==> src/rtl/alu_pkg.sv <==
// alu_pkg: shared definitions for the iterative Y86 OPq ALU.
// Holds the ifun encodings and the controller state enum.
package alu_pkg;

  localparam logic [1:0] IFUN_ADD = 2'd0;
  localparam logic [1:0] IFUN_SUB = 2'd1;
  localparam logic [1:0] IFUN_AND = 2'd2;
  localparam logic [1:0] IFUN_XOR = 2'd3;

  typedef enum logic [1:0] {
    IDLE = 2'd0,
    BUSY = 2'd1,
    DONE = 2'd2
  } state_e;

  function automatic logic is_arith(input logic [1:0] f);
    return (f == IFUN_ADD) || (f == IFUN_SUB);
  endfunction

endpackage

==> src/rtl/alu_slice.sv <==
// alu_slice: one CHUNK-wide slice of ADD/SUB/AND/XOR.
// Ports: a, b (slices), ifun, cin -> res, cout (cin passed through for AND/XOR).
module alu_slice
  import alu_pkg::*;
#(
  parameter int CHUNK = 16
) (
  input  logic [CHUNK-1:0] a,
  input  logic [CHUNK-1:0] b,
  input  logic [1:0]       ifun,
  input  logic             cin,
  output logic [CHUNK-1:0] res,
  output logic             cout
);

  logic [CHUNK-1:0] bx;
  logic [CHUNK:0]   sum;

  always_comb begin
    bx   = (ifun == IFUN_SUB) ? ~b : b;
    sum  = {1'b0, a} + {1'b0, bx} + {{CHUNK{1'b0}}, cin};
    res  = sum[CHUNK-1:0];
    cout = cin;
    unique case (1'b1)
      (ifun == IFUN_AND): res = a & b;
      (ifun == IFUN_XOR): res = a ^ b;
      default:            cout = sum[CHUNK];
    endcase
  end

endmodule

==> src/rtl/alu_cc_iter.sv <==
// alu_cc_iter: multi-cycle Y86 OPq ALU, CHUNK bits per clock, with CC register.
// Ports: clk, rst, in_valid/in_ready, ifun, a, b, set_cc, out_valid/out_ready,
//        result, cout, zf, sf, of, cc_zf, cc_sf, cc_of.
module alu_cc_iter
  import alu_pkg::*;
#(
  parameter int W     = 64,
  parameter int CHUNK = 16
) (
  input  logic         clk,
  input  logic         rst,
  input  logic         in_valid,
  output logic         in_ready,
  input  logic [1:0]   ifun,
  input  logic [W-1:0] a,
  input  logic [W-1:0] b,
  input  logic         set_cc,
  output logic         out_valid,
  input  logic         out_ready,
  output logic [W-1:0] result,
  output logic         cout,
  output logic         zf,
  output logic         sf,
  output logic         of,
  output logic         cc_zf,
  output logic         cc_sf,
  output logic         cc_of
);

  localparam int N  = W / CHUNK;
  localparam int IW = (N > 1) ? $clog2(N) : 1;
  localparam logic [IW-1:0] LAST = IW'(N - 1);

  state_e         state_q, state_d;
  logic [IW-1:0]  idx_q, idx_d;
  logic           carry_q, carry_d;
  logic           zrun_q, zrun_d;
  logic [W-1:0]   a_q, a_d;
  logic [W-1:0]   b_q, b_d;
  logic [1:0]     ifun_q, ifun_d;
  logic           set_cc_q, set_cc_d;
  logic [W-1:0]   result_q, result_d;
  logic           cout_q, cout_d;
  logic           zf_q, zf_d;
  logic           sf_q, sf_d;
  logic           of_q, of_d;
  logic           cc_zf_q, cc_zf_d;
  logic           cc_sf_q, cc_sf_d;
  logic           cc_of_q, cc_of_d;

  logic [CHUNK-1:0] s_a, s_b, s_res;
  logic             s_cout;
  logic             last_slice;
  logic             msb_r;

  assign s_a = a_q[idx_q*CHUNK +: CHUNK];
  assign s_b = b_q[idx_q*CHUNK +: CHUNK];

  alu_slice #(.CHUNK(CHUNK)) u_slice (
    .a    (s_a),
    .b    (s_b),
    .ifun (ifun_q),
    .cin  (carry_q),
    .res  (s_res),
    .cout (s_cout)
  );

  assign last_slice = (state_q == BUSY) && (idx_q == LAST);
  assign msb_r      = s_res[CHUNK-1];

  always_ff @(posedge clk) begin
    if (rst) begin
      state_q  <= IDLE;
      idx_q    <= '0;
      carry_q  <= 1'b0;
      zrun_q   <= 1'b0;
      a_q      <= '0;
      b_q      <= '0;
      ifun_q   <= IFUN_ADD;
      set_cc_q <= 1'b0;
      result_q <= '0;
      cout_q   <= 1'b0;
      zf_q     <= 1'b0;
      sf_q     <= 1'b0;
      of_q     <= 1'b0;
      cc_zf_q  <= 1'b0;
      cc_sf_q  <= 1'b0;
      cc_of_q  <= 1'b0;
    end else begin
      state_q  <= state_d;
      idx_q    <= idx_d;
      carry_q  <= carry_d;
      zrun_q   <= zrun_d;
      a_q      <= a_d;
      b_q      <= b_d;
      ifun_q   <= ifun_d;
      set_cc_q <= set_cc_d;
      result_q <= result_d;
      cout_q   <= cout_d;
      zf_q     <= zf_d;
      sf_q     <= sf_d;
      of_q     <= of_d;
      cc_zf_q  <= cc_zf_d;
      cc_sf_q  <= cc_sf_d;
      cc_of_q  <= cc_of_d;
    end
  end

  always_comb begin
    state_d = state_q;
    unique case (state_q)
      IDLE:    if (in_valid) state_d = BUSY;
      BUSY:    if (last_slice) state_d = DONE;
      DONE:    if (out_ready) state_d = IDLE;
      default: state_d = IDLE;
    endcase
  end

  always_comb begin
    idx_d    = idx_q;
    carry_d  = carry_q;
    zrun_d   = zrun_q;
    a_d      = a_q;
    b_d      = b_q;
    ifun_d   = ifun_q;
    set_cc_d = set_cc_q;
    result_d = result_q;
    cout_d   = cout_q;
    zf_d     = zf_q;
    sf_d     = sf_q;
    of_d     = of_q;
    cc_zf_d  = cc_zf_q;
    cc_sf_d  = cc_sf_q;
    cc_of_d  = cc_of_q;
    unique case (state_q)
      IDLE: begin
        if (in_valid) begin
          a_d      = a;
          b_d      = b;
          ifun_d   = ifun;
          set_cc_d = set_cc;
          idx_d    = '0;
          // SUB is a + ~b + 1: the +1 enters as the first slice's carry-in
          carry_d  = (ifun == IFUN_SUB);
          zrun_d   = 1'b1;
        end
      end
      BUSY: begin
        result_d[idx_q*CHUNK +: CHUNK] = s_res;
        carry_d = s_cout;
        zrun_d  = zrun_q & ~|s_res;
        // park the index at 0 so the slice mux never reads past the operand
        idx_d   = last_slice ? '0 : idx_q + IW'(1);
        if (last_slice) begin
          zf_d   = zrun_d;
          sf_d   = msb_r;
          cout_d = is_arith(ifun_q) & s_cout;
          unique case (ifun_q)
            IFUN_ADD: of_d = (a_q[W-1] == b_q[W-1]) && (msb_r != a_q[W-1]);
            IFUN_SUB: of_d = (a_q[W-1] != b_q[W-1]) && (msb_r != a_q[W-1]);
            default:  of_d = 1'b0;
          endcase
        end
      end
      DONE: begin
        if (out_ready && set_cc_q) begin
          cc_zf_d = zf_q;
          cc_sf_d = sf_q;
          cc_of_d = of_q;
        end
      end
      default: ;
    endcase
  end

  assign in_ready  = (state_q == IDLE);
  assign out_valid = (state_q == DONE);
  assign result    = result_q;
  assign cout      = cout_q;
  assign zf        = zf_q;
  assign sf        = sf_q;
  assign of        = of_q;
  assign cc_zf     = cc_zf_q;
  assign cc_sf     = cc_sf_q;
  assign cc_of     = cc_of_q;

endmodule

==> config.mk <==
export PLATFORM = asap7
export DESIGN_NAME = alu_cc_iter
export DESIGN_NICKNAME = d
export VERILOG_FILES = /design/src/rtl/alu_pkg.sv /design/src/rtl/alu_slice.sv /design/src/rtl/alu_cc_iter.sv
export SDC_FILE = /design/constraint.sdc
export NUM_CORES = 1
export LEC_CHECK = 0
export ABC_AREA = 1
export BUFFER_PORTS_ARGS = -buffer_cell BUFx2_ASAP7_75t_R
export CORE_UTILIZATION = 59
export CORNER = TC
export CTS_CLUSTER_SIZE = 20
export DETAILED_ROUTE_END_ITERATION = 12
export HOLD_SLACK_MARGIN = 8.0
export PLACE_DENSITY = 0.86
export SKIP_CTS_REPAIR_TIMING = 1
export SLEW_MARGIN = 20
export SYNTH_ARGS = -nofsm -noshare
export SYNTH_HDL_FRONTEND = slang
export SYNTH_SLANG_ARGS = --single-unit
==> constraint.sdc <==
# times in ps, capacitances in fF
create_clock -name clk -period 640 [get_ports clk]
set_clock_uncertainty 20 [all_clocks]
set_input_delay 128 -clock clk [delete_from_list [all_inputs] [get_ports clk]]
set_output_delay 128 -clock clk [all_outputs]
set_load 2 [all_outputs]
==> results of run 1 <==
-- layout by cell type, fill, tap and decap left out, types with 3 or more instances in the layout --
master	n
AND2x2	21
AND3x1	11
AO21x1	58
AOI21x1	149
AOI22x1	19
BUFx2	216
BUFx3	13
BUFx4	3
BUFx4f	5
BUFx6f	4
BUFx8	22
DFFHQNx1	206
INVx1	235
INVx2	9
INVx3	5
MAJx2	3
NAND2x1	101
NAND2x2	9
NAND3x1	33
NOR2x1	100
NOR2x2	13
NOR3x1	4
OA211x2	8
OA21x2	305
OAI21x1	82
OAI22x1	7
OR2x2	3
OR3x1	5
XOR2x2	10
-- cell type report --
cell class / instances / area, um2
fill: 1519 / 102
multi-input combinational: 952 / 102
sequential: 208 / 60.7
tap: 128 / 3.73
inverter: 250 / 11.3
timing repair buffer: 225 / 17.4
clock buffer: 41 / 5.67
-- metrics by stage --
stage                     setup slack (ps)  area, um2  total power [W]  instances
after CTS                             42.4        200          0.00103       1803
after global placement                65.8        195         0.000739       1762
final                                 30.8        201          0.00103       1804
after global routing                  14.6        201          0.00105       1804
after detailed placement              55.7        195         0.000744       1762
after floorplan                       72.3        182         0.000699       1499
-- flip-flops by register name, indices dropped and copies added (netlist names) --
signal / cells
set_cc_q: 1
idx_q: 2
zf: 1
state_q: 2
cc_sf: 1
b_q: 64
result: 64
a_q: 64
carry_q: 1
zrun_q: 1
cc_of: 1
sf: 1
ifun_q: 2
cc_zf: 1
cout: 1
of: 1
-- kinds of logic (layout without fill, tap and decap cells) --
group / Yosys count / count (layout) / synth area share (%)
AO/OA/AOI/OAI: 634 / 634 / 37.8
XOR/XNOR: 12 / 12 / 1.07
adder cells (fa/ha/maj): 5 / 5 / 0.441
buffers and inverters: 339 / 516 / 10.6
flip-flops: 208 / 208 / 33.3
AND/OR/NAND/NOR: 301 / 301 / 16.7
-- cells in the mapped netlist, types with 10 or more instances --
cell	number
OA21x2	305
INVx1	237
DFFHQNx1	208
AOI21x1	149
NAND2x1	101
NOR2x1	100
OAI21x1	82
BUFx2	65
AO21x1	58
NAND3x1	33
AND2x2	21
AOI22x1	19
NOR2x2	13
AND3x1	11
XOR2x2	10
-- layer usage --
layer	routed length, um	part of all wire [%]	vias to the layer above
M1	-	-	5221
M2	1470	37	7178
M3	1870	47	870
M4	479	12	116
M5	139	3.5	0
M6	0	0	0
M7	0	0	-
-- power groups by stage --
stage / clock, W / sequential [W] / combinational [W]
floorplan: 0 / 0.000445 / 0.000253
global placement: 0 / 0.000447 / 0.000292
detailed placement: 0 / 0.000447 / 0.000296
CTS: 0.000293 / 0.000435 / 0.000297
global route: 0.000307 / 0.000436 / 0.000311
finish: 0.000292 / 0.000435 / 0.000298
-- worst max path at each step --
stage,start,endpoint,slack (ps),cells after the start
floorplan,idx_q[0]$_SDFFE_PP0P_,zf$_SDFFE_PP0P_,72,22
global placement,idx_q[0]$_SDFFE_PP0P_,zf$_SDFFE_PP0P_,66,18
detailed placement,idx_q[0]$_SDFFE_PP0P_,zrun_q$_SDFFE_PP0P_,56,18
CTS,idx_q[0]$_SDFFE_PP0P_,zrun_q$_SDFFE_PP0P_,42,18
global route,idx_q[0]$_SDFFE_PP0P_,zrun_q$_SDFFE_PP0P_,15,18
finish,idx_q[0]$_SDFFE_PP0P_,zrun_q$_SDFFE_PP0P_,31,18
==> run_results.csv, run 1 <==
group,metric,value,unit
synthesis,syn_avg_cell_area,0.121,um2
critical_path,critPathBufInv,4,
layout,final_core_utilization,66.4,%
routing,avgRoutedWirePerCell,2.19,um
routing,ant_nets,0,
routing,first_pass_iters,6,
grt,grt_use_m4,3.11,%
synthesis,synth_area_leader_cell,"DFFHQNx1",
die,start_util,60.2,%
synthesis,ys_warn_count,1,
grt,grt_pass1_vias,12400,
placement,gp_congestion,0.571,
critical_path,cp-start-kind,"flip-flop",
synthesis,seq_area_frac_synth,33.3,%
synthesis,ys_types,37,
synthesis,syn_area,182,um2
clocking,clock-sinks,208,
clocking,numCtsBuffers,24,
grt,busiest_layer,"M2",
timing,rsz0062_at_grt,"no",
routing,vias,13400,
worst_hold_path,hold_class,"in2reg",
flow_run,maxCapViolCount,0,
clocking,cts-root-buf,"BUFx4",
synthesis,netlist.area_leader.share,33.3,%
critical_path,reg2regPathDepth,18,
pwr,ir_drop,1830,uV
grt,grt_pass1_wl,6.23,mm
clocking,cts_tree,"built",
worst_hold_path,whs_endpoint,"a_q[19]$_SDFFE_PP0P_",
critical_path,path_cells,"INVx3, BUFx3, NOR2x1, OAI21x1, INVx1, OAI21x1, AOI21x1, INVx1, AOI21x1, NOR2x1, AOI21x1, AND2x2, OAI21x1, NOR2x1, NAND2x1, NOR3x1, NAND2x1, AOI21x1",
timing,max_freq,1.64,GHz
clocking,clkTransAtPathRegs,15,ps
grt,grt_max_degree,84,
die,die_h,19.6,um
critical_path,rrSetupSlack,31,ps
timing,maxSlewHeadroom,30.4,%
critical_path,crit_fanout,41,
run_status,status,"finished clean",
die,io_pins,208,
pwr,power.share.sequential,42.4,%
layout,area_growth,10.3,%
clocking,cts_max_level,1,
synthesis,synth_cells,1499,
worst_hold_path,hold_start,"a[19]",
synthesis,synth_ff_type,"DFFHQNx1",
critical_path,path_delay_family,"simple AND/OR/NAND/NOR gates",
synthesis,synth_fp_nets,1636,
layout,final_nets,1798,
timing,hold_slack,33.5,ps
critical_path,end_kind,"flip-flop",
grt,grt.m3_usage,24.6,%
routing,routed_wl,3.96,mm
placement,place_hpwl,3.03,mm
critical_path,worst_r2r_startpoint,"idx_q[0]$_SDFFE_PP0P_",
die,die_x,19.6,um
critical_path,crit_type,"reg2reg",
timing,fin_crit,609,ps
placement,numPortBuffers,207,
routing,drt_iter0_drc,311,
critical_path,crit_slowest_cell,"DFFHQNx2",
pwr,internal_power,0.000698,W
synthesis,ys_seq_elements,208,
die,die_area,383,um2
synthesis,async_flop_share,0,%
timing,worstMarginPinSlew,223,ps
critical_path,r2r-end,"zrun_q$_SDFFE_PP0P_",
pwr,p_leak,182,nW
timing,drv_slew,0,
critical_path,crit_path_frequent_cell,"AOI21x1",
grt,grt_use_total,12.3,%
die,core.rowCount,64,
routing,drcViolationCount,0,
pwr,switchingPower,0.000328,W
synthesis,synthTopCellsByArea,"DFFHQNx1 33%, OA21x2 17%, AOI21x1 9.6%, INVx1 5.7%, OAI21x1 5.3%",
critical_path,max_stage_delay,82,ps
die,coreArea,302,um2
critical_path,critPathRequiredTime,705,ps
timing,tns,0,ps
pwr,power_density,5110,mW/mm2
pwr,switching_share,31.9,%
timing,hold_viol_final,0,
pwr,p_comb_share,29.1,%
critical_path,worstPathArrival,674,ps
layout,drive_above_1_share,39.3,%
timing,min_period_over_period,95.2,%
routing,viasPerCell,7.42,
pwr,power.share.clock,28.5,%
clocking,cts_buffer_depth,3,
clocking,insertion_delay,97,ps
worst_hold_path,holdPathStages,2,
grt,gr-usage-m2,29.6,%
layout,diodes,0,
grt,grt_overflow,0,
timing,setup_violations,0,
Power figures use the tool's default switching activity.
==> run 2: changes to the inputs <==
- CORE_ASPECT_RATIO: not set -> 2
- SLEW_MARGIN: 20 -> not set
==> run_results.csv, run 2 (synthesized netlist as in run 1, its figures left out) <==
group,metric,value,unit
run_status,status,"finished clean",
layout,area_growth,10.7,%
critical_path,critPathRequiredTime,693,ps
pwr,power.share.sequential,42.6,%
layout,fillers,1627,
pwr,switching_share,32.4,%
pwr,switchingPower,0.000332,W
placement,gp_congestion,0.636,
layout,multi_input_area,102,um2
clocking,cts-root-buf,"BUFx8",
timing,drv_slew,0,
timing,maxSlewHeadroom,26.3,%
layout,drive_above_1_share,38.6,%
flow_run,maxCapViolCount,0,
timing,min_period_over_period,93.6,%
layout,final_nets,1789,
layout,seq_area,60.7,um2
layout,layout_commonest_cell,"OA21x2",
critical_path,worstPathArrival,652,ps
placement,place_hpwl,3.22,mm
grt,grt_overflow,0,
layout,final_core_utilization,66.3,%
routing,ant_nets,0,
layout,stdcell_count,1839,
grt,grt_max_degree,84,
timing,tns,0,ps
die,io_pins,208,
timing,setup_violations,0,
critical_path,crit_fanout,46,
clocking,numCtsBuffers,14,
timing,hold_viol_final,0,
die,start_util,59.9,%
pwr,power_density,5080,mW/mm2
timing,fin_ws,40.7,ps
placement,placed_cells,1818,
pwr,p_comb_share,29.3,%
grt,grt_pass1_vias,12500,
grt,grt_use_total,12.5,%
critical_path,end_kind,"flip-flop",
pwr,internal_power,0.000692,W
clocking,cts_buffer_depth,3,
placement,pre_cts_ws,53.8,ps
pwr,p_leak,182,nW
routing,drcViolationCount,0,
layout,diodes,0,
timing,rsz0062_at_grt,"no",
critical_path,cp-start-kind,"flip-flop",
timing,fin_crit,599,ps
timing,worstMarginPinSlew,236,ps
grt,grt_pass1_wl,6.29,mm
clocking,cts_tree,"built",
critical_path,crit_type,"reg2reg",
routing,viasPerCell,7.17,
timing,max_freq,1.67,GHz
routing,routed_wl,4.01,mm
clocking,insertion_delay,84,ps
routing,first_pass_iters,4,
clocking,clock-sinks,208,
pwr,power.share.clock,28.1,%
die,core.rowCount,91,
layout,mostFrequentLayoutCells,"305 x OA21x2, 235 x INVx1, 210 x BUFx2, 206 x DFFHQNx1, 149 x AOI21x1",
routing,avgRoutedWirePerCell,2.18,um
clocking,cts_max_level,1,
die,die_area,387,um2
die,die_h,26.8,um
routing,vias,13200,
die,die_x,14.4,um
die,coreArea,304,um2
placement,numPortBuffers,207,
clocking,clkTransAtPathRegs,16,ps
worst_hold_path,hold_class,"reg2reg",
routing,drt_iter0_drc,259,
pwr,ir_drop,1890,uV
run 2: cell count changes in the layout (fill, tap and decap cells not counted), sizes merged:
cell,previous run,this run
BUF,266,245
CKINVDC,0,1
INV,250,251
run 2: final cells by class:
cell class	count	area share (%)
multi-input cells	952	50.6
clock inverters	2	0.195
repair buffers	226	8.53
flip-flops and latches	208	30.1
well taps	182	2.63
inverters	250	5.59
clock buffers	19	2.32
run 2: final timing paths:
kind / cells after the start / slack (ps) / from / to
min: 2 / 47 / result[34]$_SDFFE_PP0P_ / result[34]$_SDFFE_PP0P_
max: 17 / 41 / idx_q[0]$_SDFFE_PP0P_ / zrun_q$_SDFFE_PP0P_
min reg2reg: 2 / 47 / result[34]$_SDFFE_PP0P_ / result[34]$_SDFFE_PP0P_
max reg2reg: 17 / 41 / idx_q[0]$_SDFFE_PP0P_ / zrun_q$_SDFFE_PP0P_
run 2: per-stage QoR:
step           total power (W)  instance area [um2]  hold slack [ps]
2_1_floorplan         0.000699                  182             44.4
3_5_place_dp          0.000746                  196             46.2
3_3_place_gp          0.000742                  196             46.2
5_1_grt                0.00105                  201             44.8
6_report               0.00102                  201             46.7
4_1_cts                0.00102                  201             45.8
run 2: power groups by stage:
stage	combinational, W	clock [W]	sequential, W
global placement	0.000295	0	0.000448
detailed placement	0.000298	0	0.000448
floorplan	0.000253	0	0.000445
finish	0.000300	0.000288	0.000436
global route	0.000313	0.000300	0.000437
CTS	0.000299	0.000288	0.000437
run 2: per-layer routing:
metal	wire [um]	global-route usage [%]
M2	1260	24.9
M3	2130	27.6
M4	389	2.86
M5	227	5.02
M6	0	0
M7	0	0
run 2: critical path, stage by stage, from the launching register on:
cell and delay [ps]:
DFFHQNx2 95, BUFx6f 45, NOR2x1 29, OAI21x1 28, INVx1 30, OAI21x1 15, AOI21x1 30, NOR2x2 28
NAND2x1 29, OR2x2 30, NOR2x1 16, NAND2x1 17, NAND2x1 17, AND2x2 25, OAI21x1 29, NOR3x1 25
NAND2x1 21, AOI21x1 12
==> run 3: changes to the inputs <==
- CORE_UTILIZATION: 59 -> 60
- CTS_BUF_LIST: not set -> BUFx4_ASAP7_75t_R BUFx8_ASAP7_75t_R
- CTS_CLUSTER_DIAMETER: not set -> 8
- PLACE_DENSITY: 0.86 -> 0.87
==> run_results.csv, run 3 (synthesized netlist as in run 1, its figures left out) <==
group,metric,value,unit
routing,wl_m3,2.11,mm
timing,fin_crit,608,ps
pwr,ir_drop,1770,uV
timing,max_freq,1.64,GHz
timing,setup_violations,0,
clocking,cts_max_level,1,
critical_path,crit_fanout,26,
clocking,numCtsBuffers,14,
routing,viasPerCell,7.12,
placement,pre_cts_ws,44.0,ps
clocking,clkTransAtPathRegs,23,ps
pwr,p_total,0.000943,W
grt,grt_pass1_wl,6.31,mm
die,core.rowCount,90,
grt,grt_overflow,0,
pwr,internal_power,0.000628,W
clocking,cts-root-buf,"BUFx8",
routing,avgRoutedWirePerCell,2.19,um
pwr,power_density,4740,mW/mm2
die,start_util,61.1,%
timing,rsz0062_at_grt,"no",
placement,numPortBuffers,207,
timing,drv_slew,0,
pwr,switching_share,33.5,%
routing,drcViolationCount,0,
placement,placed_cells,1815,
timing,hold_viol_final,0,
layout,area_growth,9.52,%
critical_path,reg2regPathDepth,20,
grt,grt_use_total,12.8,%
critical_path,critPathRequiredTime,693,ps
layout,stdcell_count,1834,
routing,vias,13100,
critical_path,rrSetupSlack,32,ps
layout,diodes,0,
pwr,power.share.sequential,45.8,%
critical_path,crit_type,"reg2reg",
die,die_x,14.3,um
routing,wl_m2,1.30,mm
worst_hold_path,holdPathStages,2,
timing,min_period_over_period,95.0,%
critical_path,worst_r2r_startpoint,"idx_q[1]$_SDFFE_PP0P_",
routing,routed_wl,4.02,mm
die,io_pins,208,
pwr,power.share.clock,22.5,%
placement,gp_congestion,0.647,
pwr,switchingPower,0.000316,W
routing,drt_iter0_drc,351,
run_status,status,"finished clean",
clocking,cts_tree,"built",
layout,final_nets,1788,
die,die_h,26.6,um
timing,worstMarginPinSlew,208,ps
clocking,clock-sinks,208,
layout,stdcell_area,199,um2
die,die_area,381,um2
die,coreArea,298,um2
layout,drive_above_1_share,38.5,%
critical_path,worstPathArrival,661,ps
clocking,insertion_delay,81,ps
timing,tns,0,ps
timing,maxSlewHeadroom,35.1,%
pwr,p_leak,179,nW
placement,place_hpwl,3.24,mm
layout,mostFrequentLayoutCells,"305 x OA21x2, 235 x INVx1, 206 x DFFHQNx1, 206 x BUFx2, 149 x AOI21x1",
placement,placed_area,196,um2
flow_run,maxCapViolCount,0,
routing,dr_wl_m4,343,um
layout,layout_commonest_cell,"OA21x2",
grt,grt_pass1_vias,12500,
worst_hold_path,hold_class,"reg2reg",
worst_hold_path,whs_endpoint,"result[50]$_SDFFE_PP0P_",
routing,ant_nets,0,
pwr,p_comb_share,31.7,%
routing,first_pass_iters,6,
worst_hold_path,hold_start,"result[50]$_SDFFE_PP0P_",
critical_path,cp-start-kind,"flip-flop",
clocking,cts_buffer_depth,3,
timing,fin_ws,31.7,ps
grt,grt_max_degree,84,
critical_path,r2r-end,"zf$_SDFFE_PP0P_",
critical_path,end_kind,"flip-flop",
==> run 3: metrics by stage <==
step                util, %  hold slack, ps
finish                 66.9            46.6
global placement       65.8            46.3
floorplan                 -            44.4
CTS                    66.9            46.2
global route           66.9            43.6
detailed placement     65.8            46.7
==> run 3: area by class of cell <==
type	count	area, um2
Clock buffer	18	3.00
Fill cell	1569	98.6
Inverter	250	11.3
Timing Repair Buffer	225	17.0
Sequential cell	208	60.7
Clock inverter	1	0.146
Tap cell	180	5.25
Multi-Input combinational cell	952	102
==> run 3: worst max path at each step <==
stage,start,endpoint,slack (ps)
after floorplan,idx_q[0]$_SDFFE_PP0P_,zf$_SDFFE_PP0P_,72
after global routing,idx_q[1]$_SDFFE_PP0P_,zf$_SDFFE_PP0P_,9
after detailed placement,idx_q[1]$_SDFFE_PP0P_,zf$_SDFFE_PP0P_,44
after CTS,idx_q[1]$_SDFFE_PP0P_,zf$_SDFFE_PP0P_,36
final,idx_q[1]$_SDFFE_PP0P_,zf$_SDFFE_PP0P_,32
after global placement,idx_q[1]$_SDFFE_PP0P_,zf$_SDFFE_PP0P_,50
==> run 3: critical path: stages, from the launching register on <==
cell,delay (ps)
DFFHQNx2,100
INVx3,22
BUFx3,57
NAND2x1,25
OAI22x1,29
OAI21x1,20
NAND2x1,20
INVx1,15
FAx1,58
NOR2x1,18
AOI211x1,34
NAND2x1,30
NOR2x1,17
NAND2x1,17
NOR2x1,14
NAND2x1,16
NOR2x1,14
NAND2x1,17
NOR3x1,18
NAND2x1,21
AOI21x1,12
==> run 3: layer usage <==
metal  vias up  GRT usage, %  part of all wire [%]
M7           -         0.221                  0.20
M6           2        0.0164                     0
M5           2          5.61                   6.3
M4         140          2.76                   8.5
M3         702          28.2                    52
M2        7019          25.0                    32
M1        5190             -                     -
==> run 3: power groups by stage <==
stage | Clock, W | Combinational (W) | Sequential (W)
finish | 0.000212 | 0.000299 | 0.000432
CTS | 0.000214 | 0.000298 | 0.000432
detailed placement | 0 | 0.000297 | 0.000448
floorplan | 0 | 0.000253 | 0.000445
global placement | 0 | 0.000293 | 0.000447
global route | 0.000224 | 0.000312 | 0.000433
